[src/rtl/program_loader_pkg.sv]
`default_nettype none
// ============================================================================
//  Module      : program_loader_pkg
//  Description : Shared types and constants for the program loader: FSM
//                state encoding and the byte/word geometry of a frame.
//  Revision    : 1.0  initial release
// ============================================================================
package program_loader_pkg;

    // Four bytes make up one 32-bit instruction word.
    localparam int BYTES_PER_WORD = 4;

    // Explicit 3-bit encoding so state values are stable in waveforms.
    typedef enum logic [2:0] {
        ST_IDLE   = 3'd0,
        ST_LEN_LO = 3'd1,
        ST_LEN_HI = 3'd2,
        ST_DATA   = 3'd3,
        ST_WRITE  = 3'd4,
        ST_CHECK  = 3'd5,
        ST_DONE   = 3'd6,
        ST_ERROR  = 3'd7
    } state_t;

    // States in which the loader pulls bytes from the RX path.
    function automatic logic state_accepts_bytes(input state_t s);
        return (s == ST_LEN_LO) || (s == ST_LEN_HI) ||
               (s == ST_DATA)   || (s == ST_CHECK);
    endfunction

endpackage
`default_nettype wire

[src/rtl/program_loader_byte_word_assembler.sv]
`default_nettype none
// ============================================================================
//  Module      : program_loader_byte_word_assembler
//  Description : Places incoming bytes little-endian into a word; byte k of
//                the word lands at bits [8k+7:8k]. Flags the 4th byte.
//  Revision    : 1.0  initial release
// ============================================================================
module program_loader_byte_word_assembler
    import program_loader_pkg::*;
#(
    parameter int DATA_WIDTH = 32
) (
    input  logic                  clk,
    input  logic                  reset,
    input  logic                  i_clear,
    input  logic                  i_valid,
    input  logic [7:0]            i_byte,
    output logic [DATA_WIDTH-1:0] o_word,
    output logic                  o_word_complete
);

    localparam int CNT_W = $clog2(BYTES_PER_WORD);
    localparam logic [CNT_W-1:0] c_last_byte = CNT_W'(BYTES_PER_WORD - 1);

    logic [CNT_W-1:0]      r_count;
    logic [DATA_WIDTH-1:0] r_word;
    logic [DATA_WIDTH-1:0] w_word;

    // Current partial word with the incoming byte dropped into its lane, so
    // the completed word is available in the same cycle as the last byte.
    always_comb begin
        w_word = r_word;
        w_word[8*r_count +: 8] = i_byte;
    end

    assign o_word          = w_word;
    assign o_word_complete = i_valid && (r_count == c_last_byte);

    // Byte lane counter and partial word storage; restart after each word.
    always_ff @(posedge clk) begin
        if (!reset || i_clear) begin
            r_count <= '0;
            r_word  <= '0;
        end else if (i_valid) begin
            if (r_count == c_last_byte) begin
                r_count <= '0;
                r_word  <= '0;
            end else begin
                r_count <= r_count + CNT_W'(1);
                r_word  <= w_word;
            end
        end
    end

endmodule
`default_nettype wire

[src/rtl/program_loader.sv]
`default_nettype none
// ============================================================================
//  Module      : program_loader
//  Description : Receives a framed byte stream (16-bit length, N words,
//                XOR checksum) and writes the words into program memory at
//                word-aligned byte addresses, holding the core until a frame
//                loads cleanly.
//  Revision    : 1.0  initial release
// ============================================================================
module program_loader
    import program_loader_pkg::*;
#(
    parameter int MEMORY_DEPTH = 32,
    parameter int DATA_WIDTH   = 32
) (
    input  logic                  clk,
    input  logic                  reset,
    input  logic                  i_start,
    input  logic [7:0]            i_rx_data,
    input  logic                  i_rx_valid,
    output logic                  o_rx_ready,
    output logic                  o_mem_write,
    output logic [DATA_WIDTH-1:0] o_mem_address,
    output logic [DATA_WIDTH-1:0] o_mem_wdata,
    output logic                  o_cpu_hold,
    output logic                  o_done,
    output logic                  o_error
);

    localparam logic [15:0] c_max_len = 16'(MEMORY_DEPTH);

    state_t                r_state;
    logic [15:0]           r_len;
    logic [15:0]           r_word_index;
    logic [7:0]            r_checksum;
    logic                  r_mem_write;
    logic [DATA_WIDTH-1:0] r_mem_address;
    logic [DATA_WIDTH-1:0] r_mem_wdata;
    logic                  r_cpu_hold;
    logic                  r_done;
    logic                  r_error;

    logic                  w_rx_ready;
    logic                  w_restart;
    logic                  w_data_byte;
    logic [15:0]           w_len_full;
    logic [15:0]           w_next_index;
    logic [DATA_WIDTH-1:0] w_word;
    logic                  w_word_complete;
    logic [DATA_WIDTH-1:0] w_word_address;

    assign w_rx_ready     = state_accepts_bytes(r_state);
    assign w_restart      = i_start && ((r_state == ST_IDLE) ||
                                        (r_state == ST_DONE) ||
                                        (r_state == ST_ERROR));
    assign w_data_byte    = i_rx_valid && (r_state == ST_DATA);
    assign w_len_full     = {i_rx_data, r_len[7:0]};
    assign w_next_index   = r_word_index + 16'd1;
    assign w_word_address = DATA_WIDTH'({r_word_index, 2'b00});

    program_loader_byte_word_assembler #(
        .DATA_WIDTH (DATA_WIDTH)
    ) u_assembler (
        .clk             (clk),
        .reset           (reset),
        .i_clear         (w_restart),
        .i_valid         (w_data_byte),
        .i_byte          (i_rx_data),
        .o_word          (w_word),
        .o_word_complete (w_word_complete)
    );

    // Frame sequencer: length capture, word writes, checksum verdict.
    always_ff @(posedge clk) begin
        if (!reset) begin
            r_state       <= ST_IDLE;
            r_len         <= '0;
            r_word_index  <= '0;
            r_checksum    <= '0;
            r_mem_write   <= 1'b0;
            r_mem_address <= '0;
            r_mem_wdata   <= '0;
            r_cpu_hold    <= 1'b1;
            r_done        <= 1'b0;
            r_error       <= 1'b0;
        end else begin
            r_mem_write <= 1'b0;
            case (r_state)
                ST_IDLE, ST_DONE, ST_ERROR: begin
                    if (i_start) begin
                        r_state      <= ST_LEN_LO;
                        r_len        <= '0;
                        r_word_index <= '0;
                        r_checksum   <= '0;
                        r_done       <= 1'b0;
                        r_error      <= 1'b0;
                        r_cpu_hold   <= 1'b1;
                    end
                end
                ST_LEN_LO: begin
                    if (i_rx_valid) begin
                        r_len[7:0] <= i_rx_data;
                        r_checksum <= r_checksum ^ i_rx_data;
                        r_state    <= ST_LEN_HI;
                    end
                end
                ST_LEN_HI: begin
                    if (i_rx_valid) begin
                        r_len      <= w_len_full;
                        r_checksum <= r_checksum ^ i_rx_data;
                        if (w_len_full == 16'd0) begin
                            r_state <= ST_CHECK;
                        end else if (w_len_full > c_max_len) begin
                            r_state <= ST_ERROR;
                            r_error <= 1'b1;
                        end else begin
                            r_state <= ST_DATA;
                        end
                    end
                end
                ST_DATA: begin
                    if (i_rx_valid) begin
                        r_checksum <= r_checksum ^ i_rx_data;
                        if (w_word_complete) begin
                            r_mem_write   <= 1'b1;
                            r_mem_address <= w_word_address;
                            r_mem_wdata   <= w_word;
                            r_state       <= ST_WRITE;
                        end
                    end
                end
                ST_WRITE: begin
                    // The strobe lasts this single cycle; advance to the next word.
                    r_word_index <= w_next_index;
                    r_state      <= (w_next_index == r_len) ? ST_CHECK : ST_DATA;
                end
                ST_CHECK: begin
                    if (i_rx_valid) begin
                        if (i_rx_data == r_checksum) begin
                            r_state    <= ST_DONE;
                            r_done     <= 1'b1;
                            r_cpu_hold <= 1'b0;
                        end else begin
                            r_state <= ST_ERROR;
                            r_error <= 1'b1;
                        end
                    end
                end
                default: begin
                    r_state <= ST_IDLE;
                end
            endcase
        end
    end

    assign o_rx_ready    = w_rx_ready;
    assign o_mem_write   = r_mem_write;
    assign o_mem_address = r_mem_address;
    assign o_mem_wdata   = r_mem_wdata;
    assign o_cpu_hold    = r_cpu_hold;
    assign o_done        = r_done;
    assign o_error       = r_error;

endmodule
`default_nettype wire
[config.mk]
export PLATFORM = ihp-sg13g2
export DESIGN_NAME = program_loader
export DESIGN_NICKNAME = d
export VERILOG_FILES = /design/src/rtl/program_loader_pkg.sv /design/src/rtl/program_loader_byte_word_assembler.sv /design/src/rtl/program_loader.sv
export SDC_FILE = /design/constraint.sdc
export NUM_CORES = 1
export LEC_CHECK = 0
export BUFFER_PORTS_ARGS = -buffer_cell sg13g2_buf_2
export CORE_MARGIN = 30
export CORE_UTILIZATION = 47
export DETAILED_ROUTE_END_ITERATION = 16
export PLACE_DENSITY = 0.68
export SYNTH_ARGS = -nofsm -noshare
export SYNTH_HDL_FRONTEND = slang
export SYNTH_SLANG_ARGS = --single-unit
[constraint.sdc]
create_clock -name clk -period 2.06 [get_ports clk]
set_input_delay 0.412 -clock clk [delete_from_list [all_inputs] [get_ports clk]]
set_output_delay 0.412 -clock clk [all_outputs]
set_load 0.01 [all_outputs]
## Word level (Yosys, flattened, before mapping)

Cells that the tools add are included.

| operators by class | value |
|---|---|
| add/subtract/negate cells | 3 |
| order comparisons | 1 |
| eq/ne operators | 21 |
| shift operators | 2 |
| mux-type cells | 38 |
| bitwise logic cells | 2 |
| reduce and logical (&&, ||, !) cells | 29 |

Operator list:

| cell | number |
|---|---|
| 5-bit negation with 34-bit output | 1 |
| 8-bit by 34-bit variable shift with 32-bit output (first input constant) | 1 |
| 8-bit by 34-bit indexed part select with 32-bit output | 1 |
| 32-bit bitwise mux | 1 |
| 16-bit 2-to-1 mux | 2 |
| 32-bit 2-to-1 mux | 1 |
| 16-bit one-hot mux with 2 select lines | 1 |
| 8-bit one-hot mux with 2 select lines | 2 |
| 3-bit 2-to-1 mux | 9 |
| 8-bit 2-to-1 mux | 3 |
| 8-bit one-hot mux with 3 select lines | 1 |
| 3-bit one-hot mux with 6 select lines | 1 |
| 16-bit by 1-bit adder with 16-bit output (second input constant) | 1 |
| 16-bit equality test | 1 |
| 16-bit by 6-bit > comparator with 1-bit output (second input constant) | 1 |
| 16-bit zero test | 1 |
| 2-bit inequality test (second input constant) | 7 |
| 1-bit 2-to-1 mux | 13 |
| 3-bit equality test (second input constant) | 4 |
| 3-bit AND reduction | 4 |
| 2-bit nonzero test | 5 |
| 8-bit equality test | 1 |
| 2-bit by 1-bit inequality test with 1-bit output (second input constant) | 4 |
| 4-bit AND reduction | 2 |
| other kinds (18) | 28 |

| word-level totals | value |
|---|---|
| register bits after elaboration | 129 |
| bits of input ports | 12 |
| output and inout bits | 69 |

## Logic depth before layout (Yosys ltp)

Gate-level depths: netlist of the first run.

| depth | value |
|---|---|
| word-level depth | 6 |
| gate-level depth with buffers | 9 |
| mapped depth without buffers | 7 |

## Modules after synthesis

A second synthesis of the first run with hierarchy kept.

| second synthesis, totals | value |
|---|---|
| cell total of the unflattened synthesis | 797 |
| area total of the unflattened synthesis | 13,349.5 um^2 |

Modules (own cells, without submodules):

| module | times used | cells each | area each (um^2) | sequential area each (um^2) |
|---|---|---|---|---|
| program_loader | 1 | 613 | 9,935.1 | 4,653.9 |
| program_loader_byte_word_assembler | 1 | 184 | 3,414.4 | 1,665.6 |

## Worst setup path after synthesis of the first run

Ideal clock, no wire load.

| path | value |
|---|---|
| path kind | register -> register |
| start point | reg r_word_index[2] |
| end point | reg r_state[2] |
| library setup time | 0.128 ns |
| arrival time | 1.385 ns |
| data required time | 1.932 ns |
| path slack | 0.546 ns |
| stages on the path, launching flop included | 10 |
| buffers on the path | 2 |
| period minus slack after synthesis | 1.514 ns |
| path through | dfrbpq_1 -> buf_8 -> nand4_1 -> buf_4 -> nor4_2 -> nand4_1 -> mux2_1 -> nand2_1 -> or4_1 -> o21ai_1 |

| between the ends | value |
|---|---|
| cells in the longest elaborated chain, start to end | 4 |

Ends and longest elaborated chain:

| item | RTL line | text |
|---|---|---|
| start: declaration | program_loader.sv:34 | `logic [15:0] r_word_index;` |
| start signal: assignment | program_loader.sv:134 | `r_word_index <= w_next_index;` |
| 16-bit by 1-bit adder with 16-bit output | program_loader.sv:58 | `assign w_next_index = r_word_index + 16'd1;` |
| 16-bit equality test | program_loader.sv:135 | `r_state <= (w_next_index == r_len) ? ST_CHECK : ST_DATA;` |
| 3-bit 2-to-1 mux | program_loader.sv:135 |  |
| 3-bit one-hot mux with 6 select lines | program_loader.sv:88 | `case (r_state)` |
| end signal: assignment | program_loader.sv:135 |  |
| end: declaration | program_loader.sv:32 | `state_t r_state;` |

Every way passes these cells.
A chain may end at the register's enable or synchronous reset.

## Worst setup path in the final report of the first run

| path | value |
|---|---|
| start point | reg r_state[1] |
| end point | reg r_mem_address[6] (netlist: o_mem_address[6]) |

| between the ends | value |
|---|---|
| cells in the longest elaborated chain, start to end | 4 |

Ends and longest elaborated chain:

| item | RTL line | text |
|---|---|---|
| 3-bit by 2-bit equality test with 1-bit output * | program_loader.sv:56, program_loader.sv:88 |  |
| 1-bit logical AND | program_loader.sv:56 | `assign w_data_byte = i_rx_valid && (r_state == ST_DATA);` |
| 1-bit logical AND | program_loader_byte_word_assembler.sv:37 | `assign o_word_complete = i_valid && (r_count == c_last_byte);` |
| 3-bit AND reduction (no line) * | -- |  |
| end signal: assignment | program_loader.sv:126 | `r_mem_address <= w_word_address;` |
| end: declaration | program_loader.sv:37 | `logic [DATA_WIDTH-1:0] r_mem_address;` |

Every way passes the cells marked *; elsewhere a longest branch is shown, timed or not.

==> results.cfg, run 1 <==
[run_status]
status = finished, violations left
violations = fanout limit

[synth]
syn_area_mm2 = 0.01172
netlist_top_cells_area = dfrbpq_1, a21oi_1, nand2_1
synth_cell_types = 33
yosysTopAreaCell = dfrbpq_1
syn_inst = 762
yosysTopAreaCellShare_pct = 50.58
synth_warnings = 1
avgSynthCellArea_um2 = 15.38
ys_seq_area_share_pct = 50.58
yosys_register_bits = 121

[power]
ir_drop_uv = 5810
p_per_area_mw_per_mm2 = 480.6
p_leak_nw = 677.6

[timing]
skew_ns = 0.007389
fmax_mhz = 578.8
setup_viol = 0
fin_crit_ns = 1.728
drv_fanout = 1
slew_headroom_pct = 79.65
rsz0062_at_grt = false
min_period_over_period_pct = 83.87
slew_viol_final = 0
final_hold_viol_count = 0
tightestPinTransition_ns = 0.5102
fin_ws_ns = 0.3322
finalSetupTns_ns = 0

[placement]
gp_congestion = 0.5246
hpwl_um = 18300
placed_area_mm2 = 0.01319
port-buffer-count = 64
pre_cts_ws_ns = 0.2611

[final_layout]
fillers = 1333
final_cell_mix = dfrbpq_1, tiehi, a21oi_1, nand2_1, buf_1
nNetsFinal = 1019
area_delta_synth_final_pct = 25.65
drive_gt1_share_pct = 11.76
n_antenna_cell = 0
finalInstanceArea_mm2 = 0.01473

[clock_tree]
cts_resized = 0
cts-root-buf = buf_8
clock-sinks = 121
cts_max_level = 5
clk_pin_slew_worst_paths_ns = 0.02
cts_setup_buffers = 0
cts_buffers = 49
cts.hold.buffers_added = 0
clkLatencyLatePin_ns = 0.37
cts_tree = built
clockBufferDepth = 3

[die]
pin_count = 81
rows = 41
tap_cells = 0
die_x_um = 217.9
initial_core_util_pct = 48.04
core-area_mm2 = 0.02440
dieArea_mm2 = 0.04749
die_h_um = 217.9

[worst_setup_path]
critPathLaunchType = flip-flop
critical-path-max-stage-delay_ns = 0.24
critPathSlowestCell = dfrbpq_1
crit_top_cell = buf_1
crit_fanout = 8
cp_cell_sequence = buf_1 -> nand2_1 -> nor3_1 -> and2_1 -> buf_1 -> buf_1 -> nand3_1 -> a21oi_1
path_class = reg2reg
cp.required_ns = 2.29
worstPathArrival_ns = 1.96
critPathTopFamily = simple AND/OR/NAND/NOR gates
end_kind = flip-flop
cp_num_buf_inv = 3

[global_routing]
track_usage_pct = 6.750
grt_antenna_before_repair = 0
grt_pass1_vias = 5819
grt_pass1_wl_um = 37710
grt_start_max_net_pins = 17
grt_overflow_total = 0

[route]
vias_per_cell = 5.596
wl_um = 23910
drt_pass1_iterations = 4
wl_per_cell_um = 23.63
antenna_left = 0
first_iter_violations = 259
via_count = 5663
drc_errors = 0

[worst_hold_path]
hold_path.class = in2reg

[run]
maxCapViolCount = 0
-- per-layer routing --
metal / wire (µm) / track usage, % / share of wire [%]
Metal4: 498 / 0 / 2.1
Metal2: 12080 / 15.57 / 51
Metal3: 11330 / 11.79 / 47
Metal5: 0 / 0 / 0
-- final timing paths --
| check | endpoint | slack, ns | cells past startpoint | from |
|---|---|---|---|---|
| worst max-delay path | o_mem_address[6] | 0.33 | 8 | r_state[1] |
| worst min-delay path | o_done | 0.27 | 2 | reset |
| worst max register to register | o_mem_address[6] | 0.33 | 8 | r_state[1] |
| worst min register to register | o_error | 0.29 | 2 | o_error |
-- through the flow --
step,hold slack [ns],instances,utilization (%),power [W]
floorplan,0.2731,897,-,0.003717
global placement,0.2749,956,54.04,0.003860
detailed placement,0.2852,956,54.04,0.003861
CTS,0.2523,1012,60.36,0.007101
global route,0.2494,1012,60.36,0.007314
finish,0.2676,1012,60.36,0.007077
-- cells in the mapped netlist, drive strengths merged --
cell type and instances:
and2 8, a22oi 28, tielo 1, nor2b 26
nand2b 6, xnor2 20, a21o 5, nand2 105
nor3 10, dfrbpq 121, or2 2, nand4 8
mux2 7, a21oi 110, nand3b 15, nor4 8
inv 12, nand3 66, o21ai 34, xor2 6
or3 2, buf 87, tiehi 1, nor2 68
or4 2, a221oi 1, and4 3
-- registers in the layout (all words and copies together) (netlist names) --
| name | count |
|---|---|
| r_word_index | 16 |
| r_checksum | 8 |
| o_mem_write | 1 |
| o_mem_address | 16 |
| u_assembler.r_count | 2 |
| o_done | 1 |
| o_cpu_hold | 1 |
| o_mem_wdata | 32 |
| u_assembler.r_word | 24 |
| r_len | 16 |
| r_state | 3 |
| o_error | 1 |
-- logic make-up after synthesis --
| family | after synthesis | share of synthesized area [%] |
|---|---|---|
| buffers and inverters | 99 | 6.626 |
| multiplexers | 7 | 1.084 |
| other | 2 | 0.1239 |
| flip-flops | 121 | 50.58 |
| AND/OR/NAND/NOR | 329 | 23.92 |
| AO/OA/AOI/OAI | 178 | 14.45 |
| XOR/XNOR | 26 | 3.220 |
-- cell type report --
type / instances / area [µm²] / area share [%]
clock inverters: 7 / 38.10 / 0.2587
repair buffers: 146 / 1196 / 8.119
inverters: 12 / 65.32 / 0.4435
tie cells: 137 / 994.3 / 6.751
clock buffers: 49 / 1504 / 10.21
flip-flops and latches: 121 / 5928 / 40.25
multi-input cells: 540 / 5002 / 33.97
-- power breakdown --
part | internal [W] | switching, W
Clock | 0.00231 | 0.000918
Combinational | 0.000197 | 0.000347
Sequential | 0.00327 | 0.0000388
No activity file was read; power rests on OpenSTA's default activity.
==> run 2: changes to the inputs <==
--- a/config.mk
+++ b/config.mk
@@ -5,11 +5,12 @@
 export SDC_FILE = /design/constraint.sdc
 export NUM_CORES = 1
 export LEC_CHECK = 0
+export ABC_AREA = 1
 export BUFFER_PORTS_ARGS = -buffer_cell sg13g2_buf_2
 export CORE_MARGIN = 30
 export CORE_UTILIZATION = 47
 export DETAILED_ROUTE_END_ITERATION = 16
-export PLACE_DENSITY = 0.68
+export PLACE_DENSITY = 0.69
 export SYNTH_ARGS = -nofsm -noshare
 export SYNTH_HDL_FRONTEND = slang
 export SYNTH_SLANG_ARGS = --single-unit
==> constraint.sdc (replaced) <==
create_clock -name clk -period 1.65 [get_ports clk]
set_input_delay 0.33 -clock clk [delete_from_list [all_inputs] [get_ports clk]]
set_output_delay 0.33 -clock clk [all_outputs]
set_load 0.01 [all_outputs]
==> run 2 against run 1 <==
- fmax rose by 6.5%
- cell count rose by 4.0%
- clock skew fell by 0.0010 ns
- register-to-register slack got worse by 0.30 ns
- setup slack got worse by 0.30 ns
- critical path depth rose by 5
- worst hold slack got worse by 0.081 ns
- the run still ends with fanout limit unresolved
- largest power group unchanged
- critical endpoint is now r_state[2]
- core utilization rose by 3.0 points
- non-clock buffer count rose by 19
- sequential power rose by 30%
==> results.cfg, run 2 <==
[synth]
avgSynthCellArea_um2 = 14.82
ys.flop_type = dfrbpq_1
syn_area_mm2 = 0.01119
yosys_register_bits = 121
synth_cell_types = 27
yosys-top-cells-count = nand2_1, dfrbpq_1, a21oi_1
syn_inst = 755
ys_seq_area_share_pct = 52.99
yosysMostFrequentCell = nand2_1
synth_warnings = 1
yosysTopAreaCell = dfrbpq_1
yosysTopAreaCellShare_pct = 52.99
netlist_top_cells_area = dfrbpq_1, nand2_1, a21oi_1

[route]
wl_metal2_um = 12700
drt_pass1_iterations = 4
first_iter_violations = 232
wl_metal4_um = 489
wl_per_cell_um = 21.62
wl_um = 22750
wl_metal3_um = 9563
drc_errors = 0
antenna_left = 0
vias_per_cell = 5.265
via_count = 5539

[global_routing]
track_usage_pct = 6.689
grt_pass1_vias = 5631
grt_antenna_before_repair = 0
grt_overflow_total = 0
grt_start_max_net_pins = 17
grt_pass1_wl_um = 35410

[timing]
setup_viol = 0
min_period_over_period_pct = 98.33
tightestPinTransition_ns = 0.3016
skew_ns = 0.006370
fin_crit_ns = 1.622
final_hold_viol_count = 0
drv_fanout = 1
slew_viol_final = 0
rsz0062_at_grt = true
fmax_mhz = 616.3
slew_headroom_pct = 87.97

[placement]
placed_area_mm2 = 0.01309
hpwl_um = 17480
port-buffer-count = 64
gp_congestion = 0.4919

[run_status]
violations = fanout limit
status = finished, violations left

[final_layout]
final_cell_mix = nand2_1, tiehi, a21oi_1, dfrbpq_1, buf_1
nNetsFinal = 1059
finalInstanceArea_mm2 = 0.01471
n_antenna_cell = 0
largest_reg_flops = 32
final_common_cell = nand2_1
final_util_pct = 63.32
drive_gt1_share_pct = 15.02
area_delta_synth_final_pct = 31.45

[clock_tree]
cts_buffers = 49
clkLatencyLatePin_ns = 0.37
cts_tree = built
clock-sinks = 121
cts-root-buf = buf_8
cts.hold.buffers_added = 0
cts_max_level = 5
clockBufferDepth = 3
clk_pin_slew_worst_paths_ns = 0.02

[power]
p_switching_w = 0.002059
p_sw_share_pct = 21.43
intPower_w = 0.007548
pwr-share-seq_pct = 44.7
p_leak_nw = 617.9
ir_drop_uv = 11970
total_power_w = 0.009607
p_per_area_mw_per_mm2 = 653.3
p_comb_share_pct = 13.5
clkPwrFrac_pct = 41.8

[worst_setup_path]
end_kind = flip-flop
cp.required_ns = 1.89
crit_fanout = 4
worstPathArrival_ns = 1.86
path_class = reg2reg
critPathLaunchType = flip-flop

[die]
rows = 40
die_x_um = 214.3
tap_cells = 0
pin_count = 81
core-area_mm2 = 0.02322
initial_core_util_pct = 48.17
dieArea_mm2 = 0.04592
die_h_um = 214.3

[worst_hold_path]
hold_path.class = in2reg

[run]
maxCapViolCount = 0
## run 2: cells by family after synthesis
logic type,share of synthesized area [%]
buffers and inverters,7.785
other,0.1297
and+or+nand+nor,19.72
DFF,52.99
AOI/OAI and AO/OA,16.65
xor gates and xnor gates,2.725
## run 2: worst paths after layout
check	startpoint	to	slack [ns]	cells after the start
max reg2reg	r_word_index[0]	r_state[2]	0.03	13
max	r_word_index[0]	r_state[2]	0.03	13
min reg2reg	o_mem_wdata[12]	o_mem_wdata[12]	0.28	2
min	reset	o_mem_wdata[2]	0.19	3
## run 2: layer usage
metal   up-vias  GRT usage, %  share of wire [%]
Metal3       70         10.31                 42
Metal1     3023             -                  -
Metal2     2446         17.17                 56
Metal5        -             0                  0
Metal4        0             0                2.1
## run 2: cell type report
type	count	area, µm²
Clock buffer	49	1504
Timing Repair Buffer	165	1426
Tie cell	137	994.3
Sequential cell	121	5933
Multi-Input combinational cell	499	4404
Fill cell	1205	8519
Inverter	74	406.4
Clock inverter	7	38.10
## run 2: what timing repair did
item | in CTS | in global routing
setup endpoints to repair | 2 | 55
pin swaps | 1 | 3
resized for setup | 5 | 14
setup buffers | 0 | 2
## run 2: power groups by stage
stage / Sequential, W / Combinational, W / Clock [W]
2_1_floorplan: 0.00429 / 0.000838 / 0
4_1_cts: 0.00429 / 0.00126 / 0.00407
6_report: 0.00429 / 0.00129 / 0.00402
5_1_grt: 0.00431 / 0.00145 / 0.00422
3_5_place_dp: 0.00432 / 0.00125 / 0
3_3_place_gp: 0.00432 / 0.00123 / 0
## run 2: critical path, cell delays in order (launching register included)
cell and delay (ns):
dfrbpq_2 0.21, nand3_1 0.13, nor3_2 0.11, nand4_1 0.13
buf_1 0.11, nor3_2 0.09, nand4_1 0.11, buf_4 0.11
nand2_1 0.06, nand2_2 0.06, xnor2_1 0.07, nor2b_2 0.13
nand4_1 0.11, a21oi_1 0.08
## run 2: metrics by stage
stage	setup WS, ns	hold slack [ns]	TNS [ns]	instances
global placement	0.007253	0.2775	0	994
finish	0.02752	0.1863	0	1052
CTS	0.007747	0.1616	0	1050
global route	-0.1284	0.1680	-0.2541	1052
detailed placement	0.002830	0.2791	0	994
floorplan	0.04242	0.2811	0	890
==> run 3: changes to the inputs <==
==> constraint.sdc (replaced) <==
create_clock -name clk -period 1.64 [get_ports clk]
set_input_delay 0.328 -clock clk [delete_from_list [all_inputs] [get_ports clk]]
set_output_delay 0.328 -clock clk [all_outputs]
set_load 0.01 [all_outputs]
==> run 3 against run 2 <==
- the run ends with fanout limit, setup timing unresolved
- final area increased by 0.22%
- setup slack got worse by 0.13 ns
- sequential power about the same
- clock skew about the same
- total power increased by 0.67%
- wire length about the same
- critical path depth unchanged
- fmax decreased by 6.9%
- non-clock buffer count increased by 2
- sequential cell count unchanged
- critical path type unchanged
- critical endpoint unchanged
==> results.cfg, run 3 (synthesis results as in run 2) <==
[run_status]
status = finished, violations left
violations = fanout limit, setup timing

[final_layout]
nNetsFinal = 1061
final_cell_mix = nand2_1, tiehi, a21oi_1, dfrbpq_1, buf_1
area_delta_synth_final_pct = 31.74
final_cell_count_no_fill = 1054
n_antenna_cell = 0
largest_reg_flops = 32
final_util_pct = 63.46
drive_gt1_share_pct = 14.71
final_common_cell = nand2_1

[worst_setup_path]
end_kind = flip-flop
rrSetupSlack_ns = -0.10
path_class = reg2reg
cp.required_ns = 1.88
worstPathArrival_ns = 1.98
critPathLaunchType = flip-flop
crit_fanout = 5

[placement]
port-buffer-count = 64
hpwl_um = 17120
gp_congestion = 0.4901
placed_cells = 989
pre_cts_ws_ns = -0.05583

[power]
p_leak_nw = 615.7
p_switching_w = 0.002063
p_sw_share_pct = 21.33
clkPwrFrac_pct = 41.8
p_per_area_mw_per_mm2 = 656.2
intPower_w = 0.007608
pwr-share-seq_pct = 44.7
p_comb_share_pct = 13.5
ir_drop_uv = 23570

[route]
via_count = 5544
drt_pass1_iterations = 4
wl_per_cell_um = 21.56
drc_errors = 0
wl_metal2_um = 12770
vias_per_cell = 5.260
wl_metal3_um = 9571
wl_um = 22730
antenna_left = 0
wl_metal4_um = 386
first_iter_violations = 306

[timing]
tightestPinTransition_ns = 0.3512
timing.hold.ws_ns = 0.2141
fin_crit_ns = 1.742
rsz0062_at_grt = true
slew_viol_final = 0
fmax_mhz = 574.1
slew_headroom_pct = 85.99
min_period_over_period_pct = 106.2
skew_ns = 0.006480
drv_fanout = 1
fin_ws_ns = -0.1019
final_hold_viol_count = 0
setup_viol = 2

[global_routing]
grt_pass1_wl_um = 35340
grt_overflow_total = 0
grt_antenna_before_repair = 0
grt_pass1_vias = 5663
track_usage_pct = 6.644
grt_start_max_net_pins = 17

[die]
dieArea_mm2 = 0.04592
pin_count = 81
tap_cells = 0
core-area_mm2 = 0.02322
die_x_um = 214.3
die_h_um = 214.3
initial_core_util_pct = 48.17
rows = 40

[clock_tree]
cts-root-buf = buf_8
cts_buffers = 49
clk_pin_slew_worst_paths_ns = 0.02
clock-sinks = 121
clkLatencyLatePin_ns = 0.37
clockBufferDepth = 3
cts_max_level = 5
cts_tree = built

[worst_hold_path]
hold_path.class = in2reg

[run]
maxCapViolCount = 0
## run 3: per-stage QoR
step	power, W	cell area [µm²]	setup TNS, ns
2_1_floorplan	0.005161	12170	0
3_3_place_gp	0.005585	13050	0
3_5_place_dp	0.005597	13050	-0.1034
4_1_cts	0.009680	14690	-0.02821
5_1_grt	0.01004	14740	-0.4708
6_report	0.009672	14740	-0.1811
## run 3: power by group through the flow
stage,registers (W),logic (W),clock network [W]
floorplan,0.00432,0.000843,0
global placement,0.00435,0.00124,0
detailed placement,0.00435,0.00125,0
CTS,0.00432,0.00128,0.00408
global route,0.00433,0.00147,0.00424
finish,0.00432,0.00131,0.00404
## run 3: final cells by class
| type | instances | area [µm²] |
|---|---|---|
| Clock buffer | 49 | 1504 |
| Fill cell | 1224 | 8486 |
| Timing Repair Buffer | 167 | 1462 |
| Tie cell | 137 | 994.3 |
| Sequential cell | 121 | 5931 |
| Clock inverter | 7 | 38.10 |
| Inverter | 74 | 404.6 |
| Multi-Input combinational cell | 499 | 4404 |
## run 3: per-layer routing
layer | share of wire [%] | track usage, %
Metal5 | 0 | 0
Metal4 | 1.7 | 0.04790
Metal3 | 42 | 10.34
Metal2 | 56 | 16.88
## run 3: critical path, stage by stage (launching register included)
cell and delay [ns]:
dfrbpq_2 0.21, nand2_2 0.06, nor3_2 0.12, nand4_1 0.17, nor3_2 0.14, buf_1 0.10
nand4_1 0.08, buf_2 0.12, nor3_2 0.11, nand2_2 0.09, nand2_2 0.06, xor2_1 0.13
nand4_1 0.15, a21oi_1 0.08
## run 3: path summary, 6_finish.rpt
| check | end | cells after the start | from |
|---|---|---|---|
| worst max register to register | r_state[2] | 13 | r_word_index[0] |
| worst max-delay path | r_state[2] | 13 | r_word_index[0] |
| worst min-delay path | o_mem_wdata[3] | 3 | reset |
| worst min register to register | o_mem_wdata[8] | 2 | o_mem_wdata[8] |
## run 3: repair_timing
item | 4_1_cts | 5_1_grt
endpoints found under the hold margin | 0 | 0
pin swaps | 5 | 7
endpoints found under the setup margin | 2 | 37
setup buffers | 5 | 4
gates resized for setup | 10 | 8
hold buffers | 0 | 0
